The PDK used here is ASAP7 with modified .lib files: the timing, capacitance and power values were changed, while the .lef, .gds and wire RC files are unchanged. All results below are for the modified .lib, and differ from what the original PDK gives.

### config.mk
export PLATFORM = asap7
export DESIGN_NAME = hybrid_decode_scheduler_flat
export DESIGN_NICKNAME = d
export VERILOG_FILES = /design/src/rtl/hybrid_decode_scheduler_pkg.sv /design/src/rtl/hybrid_decode_scheduler_if.sv /design/src/rtl/deinterleaver.sv /design/src/rtl/hamming_decoder_15_11.sv /design/src/rtl/hamming_decoder_7_4.sv /design/src/rtl/hybrid_decode_scheduler_row_buffer.sv /design/src/rtl/hybrid_decode_scheduler.sv /design/src/flat_wrapper.sv
export SDC_FILE = /design/constraint.sdc
export NUM_CORES = 1
export LEC_CHECK = 0
export BC_NLDM_LIB_FILES = /design/modified/asap7sc7p5t_AO_RVT_FF_nldm_211120.lib /design/modified/asap7sc7p5t_INVBUF_RVT_FF_nldm_220122.lib /design/modified/asap7sc7p5t_OA_RVT_FF_nldm_211120.lib /design/modified/asap7sc7p5t_SIMPLE_RVT_FF_nldm_211120.lib /design/modified/asap7sc7p5t_SEQ_RVT_FF_nldm_220123.lib
export CORE_UTILIZATION = 55
export CORNER = BC
export CTS_BUF_LIST = BUFx16f_ASAP7_75t_R
export DETAILED_ROUTE_END_ITERATION = 16
export DONT_BUFFER_PORTS = 1
export MAX_ROUTING_LAYER = M5
export PLACE_DENSITY = 0.74
export SYNTH_ARGS = -nofsm -noshare
export SYNTH_HDL_FRONTEND = slang
export SYNTH_SLANG_ARGS = --single-unit
### constraint.sdc
# times in ps, capacitances in fF
create_clock -name clk -period 420 [get_ports clk]
set_input_delay 21 -clock clk [delete_from_list [all_inputs] [get_ports clk]]
set_output_delay 21 -clock clk [all_outputs]
set_load 2 [all_outputs]
### src/rtl/hybrid_decode_scheduler_pkg.sv
// Shared constants and FSM state type for the hybrid product-code decode scheduler.
package hybrid_decode_scheduler_pkg;
  localparam int unsigned NCOL      = 15;
  localparam int unsigned NROW      = 4;
  localparam int unsigned COL_CW_W  = 7;
  localparam int unsigned COL_D_W   = 4;
  localparam int unsigned ROW_CW_W  = 15;
  localparam int unsigned ROW_D_W   = 11;
  localparam int unsigned CW_W      = NCOL * COL_CW_W;
  localparam int unsigned DATA_W    = NROW * ROW_D_W;
  localparam int unsigned COL_IDX_W = 4;
  localparam int unsigned ROW_IDX_W = 2;
  localparam int unsigned COL_CNT_W = 4;
  localparam int unsigned ROW_CNT_W = 3;

  typedef enum logic [1:0] {
    IDLE = 2'd0,
    COL  = 2'd1,
    ROW  = 2'd2,
    DONE = 2'd3
  } state_e;
endpackage

### src/rtl/hybrid_decode_scheduler_if.sv
// Codeword input / decoded-word output handshake bundle for the decode scheduler.
interface hybrid_decode_scheduler_if;
  import hybrid_decode_scheduler_pkg::*;

  logic                 flush;
  logic                 in_valid;
  logic                 in_ready;
  logic [CW_W-1:0]      in_data;
  logic                 out_valid;
  logic                 out_ready;
  logic [DATA_W-1:0]    out_data;
  logic [COL_CNT_W-1:0] out_col_err_cnt;
  logic [ROW_CNT_W-1:0] out_row_err_cnt;
  logic                 busy;

  modport master (
    output flush, in_valid, in_data, out_ready,
    input  in_ready, out_valid, out_data, out_col_err_cnt, out_row_err_cnt, busy
  );

  modport slave (
    input  flush, in_valid, in_data, out_ready,
    output in_ready, out_valid, out_data, out_col_err_cnt, out_row_err_cnt, busy
  );
endinterface

### src/rtl/deinterleaver.sv
// Undo the row interleave: row r bit i (row 0 in the top slice) becomes output bit i*NROW+r.
module deinterleaver #(
  parameter int unsigned NROW    = 4,
  parameter int unsigned ROW_D_W = 11
) (
  input  logic [NROW*ROW_D_W-1:0] data_in,
  output logic [NROW*ROW_D_W-1:0] data_out
);
  // Pure bit permutation.
  always_comb begin
    data_out = '0;
    for (int unsigned r = 0; r < NROW; r++) begin
      for (int unsigned i = 0; i < ROW_D_W; i++) begin
        data_out[i*NROW + r] = data_in[(NROW-1-r)*ROW_D_W + i];
      end
    end
  end
endmodule

### src/rtl/hamming_decoder_15_11.sv
// Single-error-correcting Hamming(15,11) decoder; bit i is code position i+1, parity at 1,2,4,8.
module hamming_decoder_15_11 (
  input  logic [14:0] code_in,
  output logic [10:0] data_out,
  output logic        error_detected
);
  logic [3:0]  syn;
  logic [14:0] fixed;

  // Syndrome, correction, and extraction of the 11 non-parity positions in ascending order.
  always_comb begin
    syn[0] = ^{code_in[0], code_in[2], code_in[4], code_in[6],
               code_in[8], code_in[10], code_in[12], code_in[14]};
    syn[1] = ^{code_in[1], code_in[2], code_in[5], code_in[6],
               code_in[9], code_in[10], code_in[13], code_in[14]};
    syn[2] = ^{code_in[6:3], code_in[14:11]};
    syn[3] = ^code_in[14:7];
    fixed  = code_in;
    for (int unsigned i = 0; i < 15; i++) begin
      if (syn == 4'(i + 1)) fixed[i] = ~code_in[i];
    end
    data_out       = {fixed[14:8], fixed[6:4], fixed[2]};
    error_detected = |syn;
  end
endmodule

### src/rtl/hamming_decoder_7_4.sv
// Single-error-correcting Hamming(7,4) decoder; bit i is code position i+1, parity at 1,2,4.
module hamming_decoder_7_4 (
  input  logic [6:0] code_in,
  output logic [3:0] data_out,
  output logic       error_detected
);
  logic [2:0] syn;
  logic [6:0] fixed;

  // Syndrome names the erroneous position; flip it and extract data positions 3,5,6,7.
  always_comb begin
    syn[0] = code_in[0] ^ code_in[2] ^ code_in[4] ^ code_in[6];
    syn[1] = code_in[1] ^ code_in[2] ^ code_in[5] ^ code_in[6];
    syn[2] = code_in[3] ^ code_in[4] ^ code_in[5] ^ code_in[6];
    fixed  = code_in;
    for (int unsigned i = 0; i < 7; i++) begin
      if (syn == 3'(i + 1)) fixed[i] = ~code_in[i];
    end
    data_out       = {fixed[6], fixed[5], fixed[4], fixed[2]};
    error_detected = |syn;
  end
endmodule

### src/rtl/hybrid_decode_scheduler_row_buffer.sv
// 4x15 row buffer: written one column (one bit per row) at a time, read one row at a time.
module hds_row_buffer
  import hybrid_decode_scheduler_pkg::*;
(
  input  logic                 clk,
  input  logic                 rst,
  input  logic                 wr_en,
  input  logic [COL_IDX_W-1:0] wr_col,
  input  logic [COL_D_W-1:0]   wr_bits,
  input  logic [ROW_IDX_W-1:0] rd_row,
  output logic [ROW_CW_W-1:0]  rd_data
);
  logic [ROW_CW_W-1:0] rows_q [NROW];
  logic [ROW_CW_W-1:0] rows_d [NROW];
  logic [3:0]          bit_pos;

  // Column 0 lands in the MSB of each row codeword.
  assign bit_pos = 4'(ROW_CW_W - 1) - wr_col;
  assign rd_data = rows_q[rd_row];

  // Scatter the written column's bits across the rows.
  always_comb begin
    rows_d = rows_q;
    if (wr_en) begin
      for (int unsigned r = 0; r < NROW; r++) begin
        rows_d[r][bit_pos] = wr_bits[r];
      end
    end
  end

  // Row storage.
  always_ff @(posedge clk or posedge rst) begin
    if (rst) rows_q <= '{default: '0};
    else     rows_q <= rows_d;
  end
endmodule

### src/rtl/hybrid_decode_scheduler.sv
// Time-multiplexed product-code decoder: one column decoder over 15 columns, then one
// row decoder over 4 rows, then the deinterleaved word is held on a valid/ready output.
module hybrid_decode_scheduler
  import hybrid_decode_scheduler_pkg::*;
(
  input logic                      clk,
  input logic                      rst,
  hybrid_decode_scheduler_if.slave bus
);
  state_e               state_q, state_d;
  logic [COL_IDX_W-1:0] col_idx_q, col_idx_d;
  logic [ROW_IDX_W-1:0] row_idx_q, row_idx_d;
  logic [CW_W-1:0]      shadow_q, shadow_d;
  logic [ROW_D_W-1:0]   row_data_q [NROW];
  logic [ROW_D_W-1:0]   row_data_d [NROW];
  logic [COL_CNT_W-1:0] col_cnt_q, col_cnt_d;
  logic [ROW_CNT_W-1:0] row_cnt_q, row_cnt_d;
  logic                 out_valid_q, out_valid_d;

  logic [6:0]           col_base;
  logic [COL_CW_W-1:0]  col_code;
  logic [COL_D_W-1:0]   col_bits;
  logic                 col_err;
  logic [ROW_CW_W-1:0]  row_code;
  logic [ROW_D_W-1:0]   row_bits;
  logic                 row_err;
  logic                 buf_wr;
  logic [DATA_W-1:0]    out_data_w;

  assign col_base = 7'(col_idx_q) * 7'(COL_CW_W);
  assign col_code = shadow_q[col_base +: COL_CW_W];

  hamming_decoder_7_4 u_col_dec (
    .code_in        (col_code),
    .data_out       (col_bits),
    .error_detected (col_err)
  );

  hds_row_buffer u_row_buf (
    .clk     (clk),
    .rst     (rst),
    .wr_en   (buf_wr),
    .wr_col  (col_idx_q),
    .wr_bits (col_bits),
    .rd_row  (row_idx_q),
    .rd_data (row_code)
  );

  hamming_decoder_15_11 u_row_dec (
    .code_in        (row_code),
    .data_out       (row_bits),
    .error_detected (row_err)
  );

  deinterleaver #(.NROW(NROW), .ROW_D_W(ROW_D_W)) u_deint (
    .data_in  ({row_data_q[0], row_data_q[1], row_data_q[2], row_data_q[3]}),
    .data_out (out_data_w)
  );

  assign bus.in_ready        = (state_q == IDLE);
  assign bus.busy            = (state_q != IDLE);
  assign bus.out_valid       = out_valid_q;
  assign bus.out_data        = out_data_w;
  assign bus.out_col_err_cnt = col_cnt_q;
  assign bus.out_row_err_cnt = row_cnt_q;

  // Next-state logic; flush outside IDLE abandons the word, flush in IDLE only blocks accept.
  always_comb begin
    state_d     = state_q;
    col_idx_d   = col_idx_q;
    row_idx_d   = row_idx_q;
    shadow_d    = shadow_q;
    row_data_d  = row_data_q;
    col_cnt_d   = col_cnt_q;
    row_cnt_d   = row_cnt_q;
    out_valid_d = out_valid_q;
    buf_wr      = 1'b0;
    if (bus.flush) begin
      if (state_q != IDLE) begin
        state_d     = IDLE;
        col_idx_d   = '0;
        row_idx_d   = '0;
        col_cnt_d   = '0;
        row_cnt_d   = '0;
        out_valid_d = 1'b0;
      end
    end else begin
      case (state_q)
        IDLE: begin
          if (bus.in_valid) begin
            shadow_d  = bus.in_data;
            col_cnt_d = '0;
            row_cnt_d = '0;
            col_idx_d = '0;
            state_d   = COL;
          end
        end
        COL: begin
          buf_wr    = 1'b1;
          col_cnt_d = col_cnt_q + COL_CNT_W'(col_err);
          if (col_idx_q == COL_IDX_W'(NCOL - 1)) begin
            row_idx_d = '0;
            state_d   = ROW;
          end else begin
            col_idx_d = col_idx_q + 1'b1;
          end
        end
        ROW: begin
          row_data_d[row_idx_q] = row_bits;
          row_cnt_d             = row_cnt_q + ROW_CNT_W'(row_err);
          if (row_idx_q == ROW_IDX_W'(NROW - 1)) begin
            out_valid_d = 1'b1;
            state_d     = DONE;
          end else begin
            row_idx_d = row_idx_q + 1'b1;
          end
        end
        DONE: begin
          if (bus.out_ready) begin
            out_valid_d = 1'b0;
            state_d     = IDLE;
          end
        end
        default: state_d = IDLE;
      endcase
    end
  end

  // State and datapath registers.
  always_ff @(posedge clk or posedge rst) begin
    if (rst) begin
      state_q     <= IDLE;
      col_idx_q   <= '0;
      row_idx_q   <= '0;
      shadow_q    <= '0;
      row_data_q  <= '{default: '0};
      col_cnt_q   <= '0;
      row_cnt_q   <= '0;
      out_valid_q <= 1'b0;
    end else begin
      state_q     <= state_d;
      col_idx_q   <= col_idx_d;
      row_idx_q   <= row_idx_d;
      shadow_q    <= shadow_d;
      row_data_q  <= row_data_d;
      col_cnt_q   <= col_cnt_d;
      row_cnt_q   <= row_cnt_d;
      out_valid_q <= out_valid_d;
    end
  end
endmodule

### src/flat_wrapper.sv
// flat-port wrapper written by rule: the top's interface ports become plain ports
module hybrid_decode_scheduler_flat import hybrid_decode_scheduler_pkg::*;
  (clk, rst, bus_flush, bus_in_valid, bus_in_data, bus_out_ready, bus_in_ready, bus_out_valid, bus_out_data, bus_out_col_err_cnt, bus_out_row_err_cnt, bus_busy);
  hybrid_decode_scheduler_if bus_i ();
  input logic clk;
  input logic rst;
  input wire logic [$bits(bus_i.flush)-1:0] bus_flush;
  input wire logic [$bits(bus_i.in_valid)-1:0] bus_in_valid;
  input wire logic [$bits(bus_i.in_data)-1:0] bus_in_data;
  input wire logic [$bits(bus_i.out_ready)-1:0] bus_out_ready;
  output wire logic [$bits(bus_i.in_ready)-1:0] bus_in_ready;
  output wire logic [$bits(bus_i.out_valid)-1:0] bus_out_valid;
  output wire logic [$bits(bus_i.out_data)-1:0] bus_out_data;
  output wire logic [$bits(bus_i.out_col_err_cnt)-1:0] bus_out_col_err_cnt;
  output wire logic [$bits(bus_i.out_row_err_cnt)-1:0] bus_out_row_err_cnt;
  output wire logic [$bits(bus_i.busy)-1:0] bus_busy;
  assign bus_i.flush = bus_flush;
  assign bus_i.in_valid = bus_in_valid;
  assign bus_i.in_data = bus_in_data;
  assign bus_i.out_ready = bus_out_ready;
  assign bus_in_ready = bus_i.in_ready;
  assign bus_out_valid = bus_i.out_valid;
  assign bus_out_data = bus_i.out_data;
  assign bus_out_col_err_cnt = bus_i.out_col_err_cnt;
  assign bus_out_row_err_cnt = bus_i.out_row_err_cnt;
  assign bus_busy = bus_i.busy;
  hybrid_decode_scheduler u_core (.clk(clk), .rst(rst), .bus(bus_i));
endmodule
### asap7_excerpts/config.mk
# From asap7/config.mk (excerpt)
# The design's config.mk overrides what is set with ?=.
export DONT_USE_CELLS          = *x1p*_ASAP7* *xp*_ASAP7*
export DONT_USE_CELLS          += SDF* ICG*
export MIN_ROUTING_LAYER       ?= M2
export MIN_CLK_ROUTING_LAYER   ?= M4
export MAX_ROUTING_LAYER       ?= M7
### asap7_excerpts/tech.lef
# From asap7/lef/asap7_tech_1x_201209.lef (excerpt)
LAYER M2
  TYPE ROUTING ;
  DIRECTION HORIZONTAL ;
  WIDTH 0.018 ;
  PITCH 0.045 0.036 ;
END M2
LAYER M3
  TYPE ROUTING ;
  DIRECTION VERTICAL ;
  PITCH 0.036 ;
  WIDTH 0.018 ;
END M3
LAYER M4
  TYPE ROUTING ;
  DIRECTION HORIZONTAL ;
  PITCH 0.048 ;
  WIDTH 0.024 ;
END M4
LAYER M5
  TYPE ROUTING ;
  DIRECTION VERTICAL ;
  PITCH 0.048 ;
  WIDTH 0.024 ;
END M5
LAYER M6
  TYPE ROUTING ;
  DIRECTION HORIZONTAL ;
  PITCH 0.064 ;
  WIDTH 0.032 ;
END M6
LAYER M7
  TYPE ROUTING ;
  DIRECTION VERTICAL ;
  PITCH 0.064 ;
  WIDTH 0.032 ;
  TYPE ROUTING ;
  DIRECTION VERTICAL ;
END M7
# From asap7/lef/asap7sc7p5t_28_R_1x_220121a.lef (excerpt)
SITE asap7sc7p5t
  CLASS CORE ;
  SIZE 0.054 BY 0.270 ;
END asap7sc7p5t
### asap7_excerpts/setRC.tcl
# From asap7/setRC.tcl (excerpt)
# Resistance in kohm and capacitance in fF, per um of wire. Final timing uses extracted values instead.
set_layer_rc -layer M2 -resistance 4.62311E-02 -capacitance 1.84542E-01
set_layer_rc -layer M3 -resistance 3.63251E-02 -capacitance 1.53955E-01
set_layer_rc -layer M4 -resistance 2.03083E-02 -capacitance 1.89434E-01
set_layer_rc -layer M5 -resistance 1.93005E-02 -capacitance 1.71593E-01
set_layer_rc -layer M6 -resistance 1.18619E-02 -capacitance 1.76146E-01
set_layer_rc -layer M7 -resistance 1.25311E-02 -capacitance 1.47030E-01
set_wire_rc -signal -resistance 3.23151E-02 -capacitance 1.73323E-01
set_wire_rc -clock -resistance 5.13971E-02 -capacitance 1.44549E-01
### asap7_excerpts/modified/cells.lib
/* modified .lib: these are not the original PDK's values */
/* Excerpt of the modified library that the flow read. It holds, for a selection of cell families,
   the type with the most instances after synthesis of run 1. Some cells of the worst setup path
   after layout of run 1 are included. Delay tables are given for some arcs of that path, cut to the
   rows and columns near its slews and loads. Of an arc's conditions, only those that set its delay
   on the path are kept. The other tables are samples, cut to their first index points. Units and
   nominal conditions, the same in each file, are given once. Other cells, attributes and tables are
   omitted. */
/* /design/modified/asap7sc7p5t_AO_RVT_FF_nldm_211120.lib (modified) */
library (asap7sc7p5t_AO_RVT_FF_nldm_211120) {
  delay_model : table_lookup;
  capacitive_load_unit (1,ff);
  leakage_power_unit : "1pW";
  time_unit : "1ps";
  voltage_unit : "1V";
  nom_voltage : 0.77;
  lu_table_template (delay_template_7x7_x1) {
    variable_1 : input_net_transition;
    variable_2 : total_output_net_capacitance;
  }
  cell (AO21x1_ASAP7_75t_R) {
    area : 0.08748;
    leakage_power () {
      value : 141.066;
    }
    pin (Y) {
      direction : output;
      function : "(A1 * A2) + (B)";
      max_capacitance : 46.08;
      timing () {
        related_pin : "B";
        timing_sense : positive_unate;
        timing_type : combinational;
        when : "(!A1 * A2)";
        cell_fall (delay_template_7x7_x1) {
          index_1 ("5, 10");
          index_2 ("1.44, 2.88, 5.76");
          values ( \
            "14.5936, 17.8171, 23.6975", \
            "15.5426, 18.7566, 24.646" \
          );
        }
      }
    }
    pin (A1) {
      direction : input;
      capacitance : 0.533207;
      rise_capacitance : 0.533207;
      fall_capacitance : 0.525973;
    }
    pin (A2) {
      direction : input;
      capacitance : 0.545389;
      rise_capacitance : 0.545389;
      fall_capacitance : 0.545241;
    }
    pin (B) {
      direction : input;
      capacitance : 0.545638;
      rise_capacitance : 0.539063;
      fall_capacitance : 0.545638;
    }
  }
}
/* /design/modified/asap7sc7p5t_INVBUF_RVT_FF_nldm_220122.lib (modified) */
library (asap7sc7p5t_INVBUF_RVT_FF_nldm_211120) {
  lu_table_template (delay_template_7x7_x1) {
    variable_1 : input_net_transition;
    variable_2 : total_output_net_capacitance;
  }
  cell (BUFx2_ASAP7_75t_R) {
    area : 0.0729;
    leakage_power () {
      value : 168.738;
    }
    pin (Y) {
      direction : output;
      function : "A";
      max_capacitance : 92.16;
    }
    pin (A) {
      direction : input;
      capacitance : 0.502027;
      rise_capacitance : 0.502027;
      fall_capacitance : 0.501734;
    }
  }
  cell (BUFx6f_ASAP7_75t_R) {
    area : 0.1458;
    pin (Y) {
      direction : output;
      function : "A";
      max_capacitance : 184.32;
      timing () {
        related_pin : "A";
        timing_sense : positive_unate;
        timing_type : combinational;
        cell_rise (delay_template_7x7_x1) {
          index_1 ("40, 80, 160");
          index_2 ("23.04, 46.08, 92.16");
          values ( \
            "25.4698, 34.7067, 52.9901", \
            "29.6209, 38.7464, 57.1225", \
            "34.8725, 44.0968, 62.3602" \
          );
        }
      }
    }
    pin (A) {
      direction : input;
      capacitance : 1.15985;
      rise_capacitance : 1.15985;
      fall_capacitance : 1.15677;
    }
  }
  cell (INVx1_ASAP7_75t_R) {
    area : 0.04374;
    leakage_power () {
      value : 35.5517;
    }
    pin (Y) {
      direction : output;
      function : "!A";
      max_capacitance : 46.08;
      timing () {
        related_pin : "A";
        timing_sense : negative_unate;
        timing_type : combinational;
        cell_rise (delay_template_7x7_x1) {
          index_1 ("5, 10");
          index_2 ("0.72, 1.44");
          values ( \
            "3.91253, 5.40021", \
            "5.02593, 6.66703" \
          );
        }
      }
    }
    pin (A) {
      direction : input;
      capacitance : 0.738413;
      rise_capacitance : 0.738372;
      fall_capacitance : 0.738413;
    }
  }
}
/* /design/modified/asap7sc7p5t_OA_RVT_FF_nldm_211120.lib (modified) */
library (asap7sc7p5t_OA_RVT_FF_nldm_211120) {
  lu_table_template (delay_template_7x7_x1) {
    variable_1 : input_net_transition;
    variable_2 : total_output_net_capacitance;
  }
  power_lut_template (power_template_7x7_x1) {
    variable_1 : input_transition_time;
    variable_2 : total_output_net_capacitance;
  }
  cell (OA21x2_ASAP7_75t_R) {
    area : 0.10206;
    leakage_power () {
      value : 191.797;
    }
    pin (Y) {
      direction : output;
      function : "(A1 * B) + (A2 * B)";
      max_capacitance : 92.16;
      timing () {
        related_pin : "A1";
        timing_sense : positive_unate;
        timing_type : combinational;
        cell_rise (delay_template_7x7_x1) {
          index_1 ("5, 10");
          index_2 ("1.44, 2.88, 5.76");
          values ( \
            "14.0443, 16.3166, 20.209", \
            "15.3566, 17.6295, 21.5188" \
          );
        }
      }
      internal_power () {
        related_pin : "B";
        when : "(!A1 * A2)";
        rise_power (power_template_7x7_x1) {
          index_1 ("5, 10");
          index_2 ("1.44, 2.88, 5.76");
          values ( \
            "0.360393, 0.377071, 0.395656", \
            "0.3506, 0.366171, 0.385744" \
          );
        }
      }
    }
    pin (A1) {
      direction : input;
      capacitance : 0.562705;
      rise_capacitance : 0.555209;
      fall_capacitance : 0.562705;
    }
    pin (A2) {
      direction : input;
      capacitance : 0.590126;
      rise_capacitance : 0.590126;
      fall_capacitance : 0.590063;
    }
    pin (B) {
      direction : input;
      capacitance : 0.579052;
      rise_capacitance : 0.579052;
      fall_capacitance : 0.572619;
    }
  }
}
/* /design/modified/asap7sc7p5t_SIMPLE_RVT_FF_nldm_211120.lib (modified) */
library (asap7sc7p5t_SIMPLE_RVT_FF_nldm_250407) {
  lu_table_template (delay_template_7x7) {
    variable_1 : input_net_transition;
    variable_2 : total_output_net_capacitance;
  }
  power_lut_template (power_template_7x7) {
    variable_1 : input_transition_time;
    variable_2 : total_output_net_capacitance;
  }
  cell (AND2x2_ASAP7_75t_R) {
    area : 0.08748;
    cell_leakage_power : 169.984;
    leakage_power () {
      value : 169.984;
    }
    pin (Y) {
      direction : output;
      function : "(A * B)";
      max_capacitance : 92.16;
      timing () {
        related_pin : "B";
        timing_sense : positive_unate;
        timing_type : combinational;
        cell_rise (delay_template_7x7) {
          index_1 ("10, 20, 40");
          index_2 ("1.44, 2.88, 5.76");
          values ( \
            "9.92459, 11.4749, 14.1604", \
            "11.5779, 13.1274, 15.8256", \
            "13.764, 15.3448, 18.0744" \
          );
        }
      }
    }
    pin (A) {
      direction : input;
      capacitance : 0.588148;
      rise_capacitance : 0.588148;
      fall_capacitance : 0.576405;
    }
    pin (B) {
      direction : input;
      capacitance : 0.600091;
      rise_capacitance : 0.599185;
      fall_capacitance : 0.600091;
    }
  }
  cell (NAND2x1_ASAP7_75t_R) {
    area : 0.08748;
    cell_leakage_power : 102.962;
    leakage_power () {
      value : 102.962;
    }
    pin (Y) {
      direction : output;
      function : "(!A) + (!B)";
      max_capacitance : 46.08;
      timing () {
        related_pin : "A";
        timing_sense : negative_unate;
        timing_type : combinational;
        cell_fall (delay_template_7x7) {
          index_1 ("20, 40, 80");
          index_2 ("0.72, 1.44");
          values ( \
            "6.33401, 7.92836", \
            "7.42369, 9.45478", \
            "8.26099, 11.011" \
          );
        }
      }
      internal_power () {
        related_pin : "B";
        rise_power (power_template_7x7) {
          index_1 ("5, 10, 20");
          index_2 ("0.72, 1.44");
          values ( \
            "0.31597, 0.345458", \
            "0.288184, 0.313767", \
            "0.27836, 0.293665" \
          );
        }
      }
    }
    pin (A) {
      direction : input;
      capacitance : 0.863184;
      rise_capacitance : 0.863184;
      fall_capacitance : 0.836248;
    }
    pin (B) {
      direction : input;
      capacitance : 0.86444;
      rise_capacitance : 0.863152;
      fall_capacitance : 0.86444;
    }
  }
  cell (NOR2x1_ASAP7_75t_R) {
    area : 0.08748;
    cell_leakage_power : 63.3046;
    leakage_power () {
      value : 63.3046;
    }
    pin (Y) {
      direction : output;
      function : "(!A * !B)";
      max_capacitance : 46.08;
      timing () {
        related_pin : "A";
        timing_sense : negative_unate;
        timing_type : combinational;
        cell_rise (delay_template_7x7) {
          index_1 ("10, 20");
          index_2 ("0.72, 1.44");
          values ( \
            "7.28769, 9.06264", \
            "8.71734, 10.8336" \
          );
        }
      }
    }
    pin (A) {
      direction : input;
      capacitance : 0.893341;
      rise_capacitance : 0.863255;
      fall_capacitance : 0.893341;
    }
    pin (B) {
      direction : input;
      capacitance : 0.905436;
      rise_capacitance : 0.905436;
      fall_capacitance : 0.903829;
    }
  }
  cell (OR3x1_ASAP7_75t_R) {
    area : 0.08748;
    cell_leakage_power : 168.912;
    leakage_power () {
      value : 168.912;
    }
    pin (Y) {
      direction : output;
      function : "(A) + (B) + (C)";
      max_capacitance : 46.08;
      timing () {
        related_pin : "A";
        timing_sense : positive_unate;
        timing_type : combinational;
        cell_rise (delay_template_7x7) {
          index_1 ("5, 10");
          index_2 ("0.72, 1.44");
          values ( \
            "5.29233, 6.39503", \
            "6.03787, 7.14196" \
          );
        }
      }
    }
    pin (A) {
      direction : input;
      capacitance : 0.666769;
      rise_capacitance : 0.666769;
      fall_capacitance : 0.665516;
    }
    pin (B) {
      direction : input;
      capacitance : 0.625451;
      rise_capacitance : 0.613489;
      fall_capacitance : 0.625451;
    }
    pin (C) {
      direction : input;
      capacitance : 0.659193;
      rise_capacitance : 0.645826;
      fall_capacitance : 0.659193;
    }
  }
  cell (TIEHIx1_ASAP7_75t_R) {
    area : 0.04374;
    cell_leakage_power : 1.68645;
    leakage_power () {
      value : 1.68645;
    }
    pin (H) {
      direction : output;
      function : "1";
    }
  }
  cell (XNOR2x2_ASAP7_75t_R) {
    area : 0.16038;
    cell_leakage_power : 202.218;
    leakage_power () {
      value : 202.218;
    }
    pin (Y) {
      direction : output;
      function : "(A * B) + (!A * !B)";
      max_capacitance : 92.16;
      timing () {
        related_pin : "A";
        timing_sense : non_unate;
        timing_type : combinational;
        cell_rise (delay_template_7x7) {
          index_1 ("5, 10, 20");
          index_2 ("1.44, 2.88, 5.76");
          values ( \
            "10.9897, 12.1914, 14.349", \
            "11.6021, 12.8067, 14.962", \
            "12.6738, 13.8769, 16.0378" \
          );
        }
      }
    }
    pin (A) {
      direction : input;
      capacitance : 1.02813;
      rise_capacitance : 1.02204;
      fall_capacitance : 1.02813;
    }
    pin (B) {
      direction : input;
      capacitance : 0.963623;
      rise_capacitance : 0.963623;
      fall_capacitance : 0.872306;
    }
  }
}
/* /design/modified/asap7sc7p5t_SEQ_RVT_FF_nldm_220123.lib (modified) */
library (asap7sc7p5t_SEQ_RVT_FF_nldm_220123) {
  lu_table_template (delay_template_7x7) {
    variable_1 : input_net_transition;
    variable_2 : total_output_net_capacitance;
  }
  power_lut_template (passive_power_template_7x1) {
    variable_1 : input_transition_time;
  }
  cell (DFFASRHQNx1_ASAP7_75t_R) {
    area : 0.37908;
    leakage_power () {
      value : 278.38;
    }
    pin (QN) {
      direction : output;
      function : "IQN";
      max_capacitance : 46.08;
      timing () {
        related_pin : "CLK";
        timing_sense : non_unate;
        timing_type : rising_edge;
        cell_rise (delay_template_7x7) {
          index_1 ("5, 10, 20");
          index_2 ("11.52, 23.04");
          values ( \
            "55.0593, 78.4548", \
            "56.2471, 79.5925", \
            "58.3026, 81.6483" \
          );
        }
      }
    }
    pin (CLK) {
      direction : input;
      capacitance : 0.533341;
      rise_capacitance : 0.533341;
      fall_capacitance : 0.533135;
      internal_power () {
        when : "(!D * !RESETN * !SETN * !QN)";
        rise_power (passive_power_template_7x1) {
          index_1 ("5, 10");
          values ( \
            "0.311085, 0.306584" \
          );
        }
      }
    }
    pin (D) {
      direction : input;
      capacitance : 0.660835;
      rise_capacitance : 0.660835;
      fall_capacitance : 0.657742;
    }
    pin (RESETN) {
      direction : input;
      capacitance : 0.851084;
      rise_capacitance : 0.851084;
      fall_capacitance : 0.848321;
    }
    pin (SETN) {
      direction : input;
      capacitance : 1.23433;
      rise_capacitance : 1.23184;
      fall_capacitance : 1.23433;
    }
    ff (IQN,IQNN) {
      clear : "!SETN";
      clocked_on : "CLK";
      next_state : "!D";
      preset : "!RESETN";
    }
  }
}
The following results are with the modified .lib, not the original.
; ---- The excerpt's cells in the synthesized netlist of run 1
[synth_cells_by_type]
columns = cell_type, count, area_um2
row1 = DFFASRHQNx1, 225, 85.293
row2 = NAND2x1, 214, 18.721
row3 = OA21x2, 177, 18.065
row4 = AO21x1, 115, 10.060
row5 = INVx1, 115, 5.030
row6 = AND2x2, 66, 5.774
row7 = NOR2x1, 60, 5.249
row8 = BUFx2, 58, 4.228
row9 = XNOR2x2, 34, 5.453
row10 = OR3x1, 19, 1.662
row11 = BUFx6f, 4, 0.583
row12 = TIEHIx1, 1, 0.044
row13 = other types (23), 143, 16.986
row14 = all cells, 1231, 177.147

; ---- Worst setup path after layout of run 1, arc by arc
; Loads are pin plus wire capacitance. Wire resistance can move a delay away from a plain table lookup.
[layout_path_start]
kind = register to register
launch_clk_at_ps = 44.2
[layout_arcs]
columns = cell_type, pins, edge_in_out, wire_delay_in_ps, in_slew_ps, load_cap_fF, arc_delay_ps
row1 = DFFASRHQNx1, CLK -> QN, rise -> rise, 0.0, 10.9, 21.46, 73.9
row2 = BUFx6f, A -> Y, rise -> rise, 3.1, 109.0, 31.20, 32.4
row3 = NAND2x1, A -> Y, rise -> fall, 4.3, 37.1, 0.86, 7.6
row4 = OA211x2, B -> Y, fall -> fall, 0.1, 8.6, 0.66, 22.4
row5 = AO21x1, B -> Y, fall -> fall, 0.1, 9.4, 3.30, 19.4
row6 = XOR2x2, A -> Y, fall -> rise, 0.2, 17.9, 1.25, 14.1
row7 = XNOR2x2, A -> Y, rise -> rise, 0.1, 4.5, 1.03, 10.6
row8 = XNOR2x2, B -> Y, rise -> fall, 0.1, 4.0, 5.71, 15.9
row9 = NOR2x1, A -> Y, fall -> rise, 1.2, 11.6, 1.38, 9.2
row10 = AND2x2, B -> Y, rise -> rise, 0.1, 10.8, 3.43, 11.8
row11 = OA21x2, A1 -> Y, rise -> rise, 0.8, 9.6, 1.01, 14.5
row12 = OA211x2, C -> Y, rise -> rise, 0.1, 7.8, 0.79, 17.2
[layout_capture]
arrival_time_ps = 303.4
required_time_ps = 454.5
setup_slack_ps = 151.0

The following results are with the modified .lib, not the original.
==> run metrics, run 1 <==
first-pass GRT wire length 6130 microns; via/cell ratio 6.89; post-CTS sizing 0; Total Wirelength 3880 microns; post-synthesis cell count 1,231; NumNets Final 1,839; commonest non-fill, non-tap cell in the layout BUFx2; Slew Limit Fails 0; combinational power share 0.458; CP Capture Type flop; maximum vdd drop 5.95 mV; internal power component 1.88 mW; H-tree levels 1; Post-Syn Area 177 sq um; M3 WL 2060 microns; Site Rows 66; max-cap viol count 0; crit path time final 269 ps; Root Driver BUFx16f; Num CTS Buffers 15; CTS tree done; NetSw 0.892 mW; Skew-Pair Late Insertion Delay 47 ps; setup TNS 0 ps; First-pass DRT Iterations 5; status finished clean; top post-synthesis cells by area DFFASRHQNx1, NAND2x1, OA21x2, AO21x1, AND2x2; CP Launch Type flop; share of layout cells above drive strength 1 0.401; largest net degree at the start of global routing 68; Std-Cell Core Area 319 sq um; DR WL/cell 2.07 microns; Yosys reg bits 225; Die H 19.9 microns; Final Hold Vio Count 0; Ant. Diodes 0; clock buffer depth 3; ratio of final minimum period to clock period 0.640; synth warn 1; Boundary Pins 164; Routed Antenna Nets 0; IO Port Bufs 0; Starting Density 0.556; kind of critical path reg -> reg; switch share 0.322; Max Clk Rate 3.72 GHz; Global Route Usage Sum 0.155; DPL Wire Length 2460 microns; Synth Area per Inst 0.144 sq um; CP Data Required Time 454 ps; M4 routed WL 351 microns; sequential power share 0.298; Hold WC Path Type in -> reg; GPL Wtd Cong 0.615; PD cells 12,900 nW/um^2; M2 wire length 1310 microns; Die W 19.9 microns; Layout Skew 5.38 ps; Slew Limit Headroom 0.492; final count of negative-setup-slack endpoints 0; most frequent cells in the layout BUFx2, DFFASRHQNx1, TIEHIx1, NAND2x1, OA21x2; share of total power in the clock network 0.244; post-route DRC violation count 0; RSZ-0062 raised after global routing no; vias in the first global route 12,100; Area Growth Syn to Fin 21.1%; top-area cell type share of the netlist area 0.481; clock-pin slew on the worst setup and hold paths 14 ps; grt ovf 0; cell accounting for the most synthesized area DFFASRHQNx1; sequential share of the synthesized area 0.481; worst-path maximum fanout 37; Leak 193 nW; fill count 1,526; Distinct cells, synth 35; via count 12,900; worst slew pin tran 163 ps; Starting DRT DRC Count 398; post-layout util 0.674; die area 398 sq um; CTS sink cnt 225; Critical Path AT 303 ps
[critical path, cell delays in order, from the launching register on]
cell and delay [ps]:
DFFASRHQNx1 74, BUFx6f 32, NAND2x1 8, OA211x2 22, AO21x1 19, XOR2x2 14, XNOR2x2 11, XNOR2x2 16
NOR2x1 9, AND2x2 12, OA21x2 15, OA211x2 17
[power by group through the flow]
stage | clock network [mW] | registers [mW] | logic [mW]
after floorplan | 0 | 0.837 | 1.08
after global placement | 0 | 0.838 | 1.13
after detailed placement | 0 | 0.837 | 1.14
after CTS | 0.678 | 0.826 | 1.26
after global routing | 0.699 | 0.831 | 1.31
final | 0.678 | 0.827 | 1.27
[routing by layer]
layer / global-route usage / part of all wire / vias up
M1: - / - / 4793
M2: 0.267 / 0.34 / 7112
M3: 0.262 / 0.53 / 827
M4: 0.0212 / 0.091 / 137
M5: 0.0272 / 0.039 / 0
M6: - / 0 / 0
M7: - / 0 / -
[through the flow]
stage	cells	instance area (sq um)	total power, mW	setup WS, ps	hold WS, ps
floorplan	1455	187	1.92	48.0	24.2
global placement	1523	186	1.97	157	24.6
detailed placement	1523	186	1.98	155	24.7
CTS	1858	214	2.76	153	-1.83
global route	1869	215	2.84	139	0.215
finish	1869	215	2.78	151	1.86
[path summary, 6_finish.rpt]
path,depth (start not counted),end,slack (ps),startpoint
worst min register to register,2,u_core.row_data_q[31],37,u_core.row_data_q[31]
min in group asynchronous,3,u_core.shadow_q[93],3,rst
worst max-delay path,11,u_core.bus.out_row_err_cnt[1],151,u_core.row_idx_q[1]
worst max register to register,11,u_core.bus.out_row_err_cnt[1],151,u_core.row_idx_q[1]
max in group asynchronous,4,u_core.shadow_q[22],299,rst
worst min-delay path,3,u_core.col_idx_q[0],2,bus_in_valid
[sequential cells by signal (all words and copies together), names as in the netlist]
register,count
u_core.bus.out_row_err_cnt,3
u_core.u_row_buf.rows_q,60
u_core.row_data_q,44
u_core.bus.out_valid,1
u_core.bus.out_col_err_cnt,4
u_core.shadow_q,105
u_core.col_idx_q,4
u_core.row_idx_q,2
u_core.state_q,2
[synthesized netlist by cell type, drive strengths merged]
| library cell | count |
|---|---|
| AOI21 | 1 |
| NAND2 | 214 |
| INV | 116 |
| OA21 | 177 |
| AND4 | 6 |
| AO222 | 2 |
| OR5 | 1 |
| OAI22 | 2 |
| AOI211 | 2 |
| XOR2 | 11 |
| AO22 | 8 |
| AND2 | 66 |
| OAI21 | 5 |
| AO21 | 116 |
| OR4 | 6 |
| AO221 | 4 |
| NOR3 | 1 |
| DFFASRHQN | 225 |
| AND3 | 18 |
| BUF | 74 |
| OA211 | 44 |
| OR3 | 19 |
| XNOR2 | 37 |
| AO32 | 5 |
| NOR2 | 60 |
| OR2 | 7 |
| AOI22 | 3 |
| TIEHI | 1 |
[kinds of logic after synthesis]
kind of cell              after synthesis  synth area share
xor gates and xnor gates               48            0.0437
other                                   1          0.000247
DFF                                   225             0.481
AOI/OAI and AO/OA                     369             0.213
and+or+nand+nor                       398             0.198
buffers and inverters                 190            0.0636
[what timing repair did]
action,CTS,global route
hold buffers,310,11
setup buffers,0,0
hold endpoints to repair,176,14
[cell type report]
type	instances	area [sq um]	share of cell area
Clock inverter	10	0.642	0.00299
Sequential cell	225	85.3	0.397
Timing Repair Buffer	331	24.5	0.114
Tie cell	225	9.84	0.0459
Clock buffer	15	4.81	0.0224
Multi-Input combinational cell	815	80.6	0.375
Tap cell	132	3.85	0.0179
Inverter	116	5.15	0.0240
Power figures use the tool's default switching activity.
==> inputs of run 2 (changes only) <==
Settings changed: PLACE_DENSITY 0.74 to 0.77.
Clock period 420 ps to 240 ps, I/O delays scaled along.
The following results are with the modified .lib, not the original.
==> run 2 against run 1 <==
Compared with the run above:
- clock-buffer cell count unchanged
- critical endpoint unchanged
- cell count up 4.9%
- flip-flop and latch count unchanged
- non-clock buffer count up 91
- die area unchanged
- cell area up 3.6%
- the run now ends with negative hold slack, negative setup slack unresolved
==> run metrics, run 2 (synthesis gave the netlist of run 1 again) <==
Critical-path top delay cell DFFASRHQNx1; Std-Cell Core Area 319 sq um; power consumption 4.93 mW; first-pass GRT wire length 6230 microns; Site Rows 66; First-pass DRT Iterations 4; final count of negative-setup-slack endpoints 1; maximum vdd drop 8.90 mV; Hold WC Path Type in -> reg; M3 WL 2360 microns; share of layout cells above drive strength 1 0.430; Critical Path AT 275 ps; Inst Count DP 1,534; status finished, violations left; worst hold slack -1.98 ps; Boundary Pins 164; failing checks negative hold slack, negative setup slack; Root Driver BUFx16f; H-tree levels 1; Max Clk Rate 4.16 GHz; RSZ-0062 raised after global routing no; fill count 1,323; worst slew pin tran 130 ps; Starting Density 0.556; setup ws final -0.272 ps; largest net degree at the start of global routing 59; CP Capture Type flop; Post CTS Setup Buffer Count 0; Most common cell on crit path XNOR2x2; Layout Skew 6.13 ps; post-route DRC violation count 0; max-cap viol count 0; clock buffer depth 3; CP Launch Type flop; most frequent cells in the layout BUFx2, DFFASRHQNx1, TIEHIx1, NAND2x1, OA21x2; via/cell ratio 7.06; setup TNS -0.272 ps; vias in the first global route 12,200; Hold Path Depth 4; ratio of final minimum period to clock period 1.00; Slew Limit Headroom 0.592; GPL Wtd Cong 0.610; CTS tree done; DR WL/cell 2.23 microns; M2 wire length 1340 microns; Leak 206 nW; Slew Limit Fails 0; Num CTS Buffers 15; kind of critical path reg -> reg; NumNets Final 1,931; Die H 19.9 microns; crit-path cells BUFx24 > OA211x2 > NOR2x1 > XNOR2x2 > XNOR2x2 > XNOR2x2 > NOR2x1 > AND2x2 > OA21x2 > OA211x2; crit path time final 240 ps; worst-path maximum fanout 58; Ant. Diodes 0; number of flip-flops in the largest register 105; via count 13,800; Global Route Usage Sum 0.158; top flop regs u_core.shadow_q x105, u_core.u_row_buf.rows_q x60, u_core.row_data_q x44; DPL Wire Length 2510 microns; CTS sink cnt 225; non-filler cells, final 1,960; Die W 19.9 microns; clock-pin slew on the worst setup and hold paths 17 ps; IO Port Bufs 0; CP peak stage delay 38 ps; grt ovf 0; PD cells 22,200 nW/um^2; M4 routed WL 503 microns; die area 398 sq um; Total Wirelength 4370 microns; Area Growth Syn to Fin 25.5%; Final Hold Vio Count 10; worst reg2reg path depth 10; Skew-Pair Late Insertion Delay 48 ps; Routed Antenna Nets 0; Starting DRT DRC Count 399; commonest non-fill, non-tap cell in the layout BUFx2; CP Data Required Time 275 ps; Most flops, register u_core.shadow_q
==> run 2: changes by cell type in the layout (fill, tap and decap cells not counted), moves of 2 or more <==
cell    before  now
BUFx2      321  400
BUFx3        7   11
BUFx6f       3    8
INVx1      118  120
INVx3        4    1
==> run 2: path summary, 6_finish.rpt <==
kind	startpoint	endpoint	slack [ps]
hold / removal	bus_in_data[58]	u_core.shadow_q[58]	-2
hold reg to reg	u_core.col_idx_q[3]	u_core.col_idx_q[3]	34
max in group asynchronous	rst	u_core.col_idx_q[3]	173
setup / recovery	u_core.row_idx_q[1]	u_core.bus.out_row_err_cnt[1]	-0.3
setup reg to reg	u_core.row_idx_q[1]	u_core.bus.out_row_err_cnt[1]	-0.3
min in group asynchronous	rst	u_core.shadow_q[93]	7
==> run 2: layout make-up <==
cell class | instances | area (sq um) | area share
flip-flops and latches | 225 | 85.3 | 0.384
clock buffers | 15 | 4.81 | 0.0216
multi-input cells | 816 | 80.7 | 0.363
repair buffers | 422 | 32.0 | 0.144
tie cells | 225 | 9.84 | 0.0443
well taps | 132 | 3.85 | 0.0173
inverters | 116 | 5.15 | 0.0231
clock inverters | 9 | 0.744 | 0.00334
==> run 2: metrics by stage <==
step	area, sq um	util	setup slack (ps)
finish	222	0.698	-0.272
global route	222	0.698	1.03
CTS	216	0.677	9.40
detailed placement	187	0.588	12.5
global placement	187	0.588	13.9
floorplan	187	-	22.1
==> run 2: worst max-delay path, delay by kind of cell (launching register included) <==
family / cells / cell delay (ps)
buf+inv: 1 / 21
xor+xnor: 3 / 41
simple gates: 3 / 37
compound gates: 3 / 65
flops: 1 / 38
==> run 2: routing by layer <==
metal,track usage,share of wire,up-vias
M7,-,0,-
M6,-,0,0
M5,0.0261,0.038,0
M4,0.0224,0.12,154
M3,0.271,0.54,1254
M2,0.269,0.31,7453
M1,-,-,4976
==> run 2: power breakdown <==
part / switching, mW / internal (mW)
Sequential: 0.126 / 1.32
Clock: 0.528 / 0.649
Combinational: 0.941 / 1.36
==> run 2: timing repair <==
| action | CTS | global route |
|---|---|---|
| gates resized for setup | 0 | 2 |
| setup endpoints to repair | 0 | 28 |
| hold buffers | 312 | 88 |
| hold endpoints to repair | 157 | 60 |
==> inputs of run 3 (changes only) <==
Settings changed: ABC_AREA set to 1.
The following results are with the modified .lib, not the original.
==> run 3 against run 2 <==
Compared with the run above:
- the run now ends clean
- register-to-register slack better by 6 ps
- non-clock buffer count rose by 52
- area after synthesis increased by 3.6%
- core utilization increased by 0.96 points
- clock-buffer cell count did not move
- power up 59%
- combinational power grew 110%
- die area increased by 3.3%
==> run metrics, run 3 <==
status finished clean; Distinct cells, synth 37; reg2reg end u_core.u_row_buf.rows_q[22]; CTS sink cnt 225; clock-pin slew on the worst setup and hold paths 14 ps; M3 WL 2490 microns; Std-Cell Core Area 329 sq um; Num CTS Buffers 15; M2 wire length 1440 microns; Slew Limit Fails 0; Root Driver BUFx16f; sequential share of the synthesized area 0.465; clock buffer depth 3; die area 411 sq um; DPL Wire Length 2710 microns; Synth Area per Inst 0.142 sq um; grt ovf 0; non-filler cells, final 2,085; post-layout util 0.708; worst reg2reg path depth 13; Leak 205 nW; First-pass DRT Iterations 5; final count of negative-setup-slack endpoints 0; Layout Skew 6.50 ps; Skew-Pair Late Insertion Delay 48 ps; CP Data Required Time 274 ps; kind of critical path reg -> reg; Slew Limit Headroom 0.629; Total Wirelength 4600 microns; GPL Wtd Cong 0.629; Die W 20.3 microns; Inst Count DP 1,613; via/cell ratio 6.87; setup slack, reg-to-reg 6 ps; number of flip-flops in the largest register 105; maximum vdd drop 26.9 mV; top post-synthesis cells by area DFFASRHQNx1, NOR2x1, AO21x1, AOI21x1, NAND2x1; ratio of final minimum period to clock period 0.977; Area Growth Syn to Fin 26.9%; worst-path maximum fanout 26; cell accounting for the most synthesized area DFFASRHQNx1; top flop regs u_core.shadow_q x105, u_core.u_row_buf.rows_q x60, u_core.row_data_q x44; worst slew pin tran 119 ps; crit path time final 234 ps; first-pass GRT wire length 6510 microns; H-tree levels 1; CTS tree done; Yosys reg bits 225; ys flop type DFFASRHQNx1; CP Launch Type flop; reg2reg start u_core.col_idx_q[0]; post-route DRC violation count 0; setup TNS 0 ps; commonest non-fill, non-tap cell in the layout BUFx2; Die H 20.3 microns; vias in the first global route 12,500; fraction of registers with async set/reset 1.00; Final Hold Vio Count 0; Boundary Pins 164; Routed Antenna Nets 0; largest net degree at the start of global routing 58; Global Route Usage Sum 0.159; fill count 1,362; Site Rows 67; Critical Path Source u_core.col_idx_q[0]; top post-synthesis cells by count DFFASRHQNx1, NOR2x1, AO21x1, INVx1, NAND2x1; Starting DRT DRC Count 476; Most flops, register u_core.shadow_q; NumNets Final 2,053; PD cells 33,500 nW/um^2; IO Port Bufs 0; Worst Setup EP u_core.u_row_buf.rows_q[22]; DR WL/cell 2.20 microns; CP Capture Type flop; Max Clk Rate 4.27 GHz; max-cap viol count 0; top-area cell type share of the netlist area 0.465; share of layout cells above drive strength 1 0.337; via count 14,300; Starting Density 0.558; synth warn 1; count leader, synth DFFASRHQNx1; Ant. Diodes 0; power consumption 7.81 mW; Post-Syn Area 184 sq um; post-synthesis cell count 1,296; Hold WC Path Type in -> reg; Critical Path AT 268 ps; most frequent cells in the layout BUFx2, DFFASRHQNx1, TIEHIx1, NOR2x1, AO21x1; M4 routed WL 473 microns
[run 3: cell count changes in the layout (fill, tap and decap cells not counted), sizes merged, moves of 31 or more]
cell / before / now
AOI21: 1 / 102
XOR2: 11 / 42
NOR2: 60 / 200
OA21: 177 / 32
AO21: 117 / 170
INV: 124 / 157
BUF: 437 / 489
NAND2: 214 / 113
OA211: 44 / 0
[run 3: cells by family (layout without fill, tap and decap cells)]
| family | after synthesis | in the layout | share of synthesized area |
|---|---|---|---|
| AOI/OAI and AO/OA | 352 | 352 | 0.199 |
| other | 1 | 225 | 0.000238 |
| buffers and inverters | 219 | 648 | 0.0737 |
| DFF | 225 | 225 | 0.465 |
| and+or+nand+nor | 446 | 448 | 0.216 |
| xor gates and xnor gates | 53 | 53 | 0.0466 |
[run 3: per-layer routing]
layer,track usage,vias up,part of all wire
M1,-,5197,-
M2,0.267,7797,0.31
M3,0.278,1170,0.54
M4,0.0197,164,0.10
M5,0.0242,0,0.042
M6,-,0,0
M7,-,-,0
[run 3: through the flow]
stage | hold WS (ps) | instance area (sq um) | setup slack [ps]
after floorplan | 15.3 | 193 | 26.0
after global placement | 15.4 | 194 | 8.97
after detailed placement | 15.5 | 194 | 4.55
after CTS | -16.6 | 224 | 0.893
after global routing | 2.70 | 233 | -0.00569
final | 4.17 | 233 | 5.61
[run 3: repair_timing]
action	4_1_cts	5_1_grt
hold endpoints to repair	159	51
setup endpoints to repair	0	34
hold buffers	328	102
resized for setup	0	2
setup buffers	0	14
[run 3: how the worst min path moves through the flow]
| stage | start | cells past startpoint | slack [ps] | to |
|---|---|---|---|---|
| after floorplan | bus_in_data[0] | 1 | 15 | u_core.shadow_q[0] |
| after global placement | bus_in_data[45] | 1 | 15 | u_core.shadow_q[45] |
| after detailed placement | bus_in_data[60] | 1 | 16 | u_core.shadow_q[60] |
| after CTS | bus_in_data[33] | 3 | -17 | u_core.shadow_q[33] |
| after global routing | bus_in_valid | 6 | 3 | u_core.bus.out_row_err_cnt[2] |
| final | bus_in_valid | 6 | 4 | u_core.bus.out_col_err_cnt[3] |
[run 3: layout make-up]
cell class,count,area [sq um],area share
repair inverters,1,0.0583,0.000250
tie cells,225,9.84,0.0422
repair buffers,474,36.3,0.156
inverters,148,6.63,0.0285
clock inverters,10,1.08,0.00463
flip-flops and latches,225,85.3,0.366
well taps,134,3.91,0.0168
clock buffers,15,4.81,0.0206
multi-input cells,853,85.1,0.365
[run 3: worst max-delay path: stages (launching register included)]
cell	delay [ps]
DFFASRHQNx1	38
BUFx6f	19
BUFx3	22
NAND2x1	11
AOI21x1	7
OR3x1	12
AOI21x1	9
NOR2x1	9
XOR2x2	16
XOR2x1	10
AND3x1	11
XNOR2x2	23
NAND2x1	9
OA21x2	14
[run 3: power by group]
part	switching [mW]	leakage [nW]	internal (mW)
clock	0.545	9.99	0.656
combinational	2.25	158	2.58
sequential	0.285	36.5	1.49
total	3.08	205	4.73
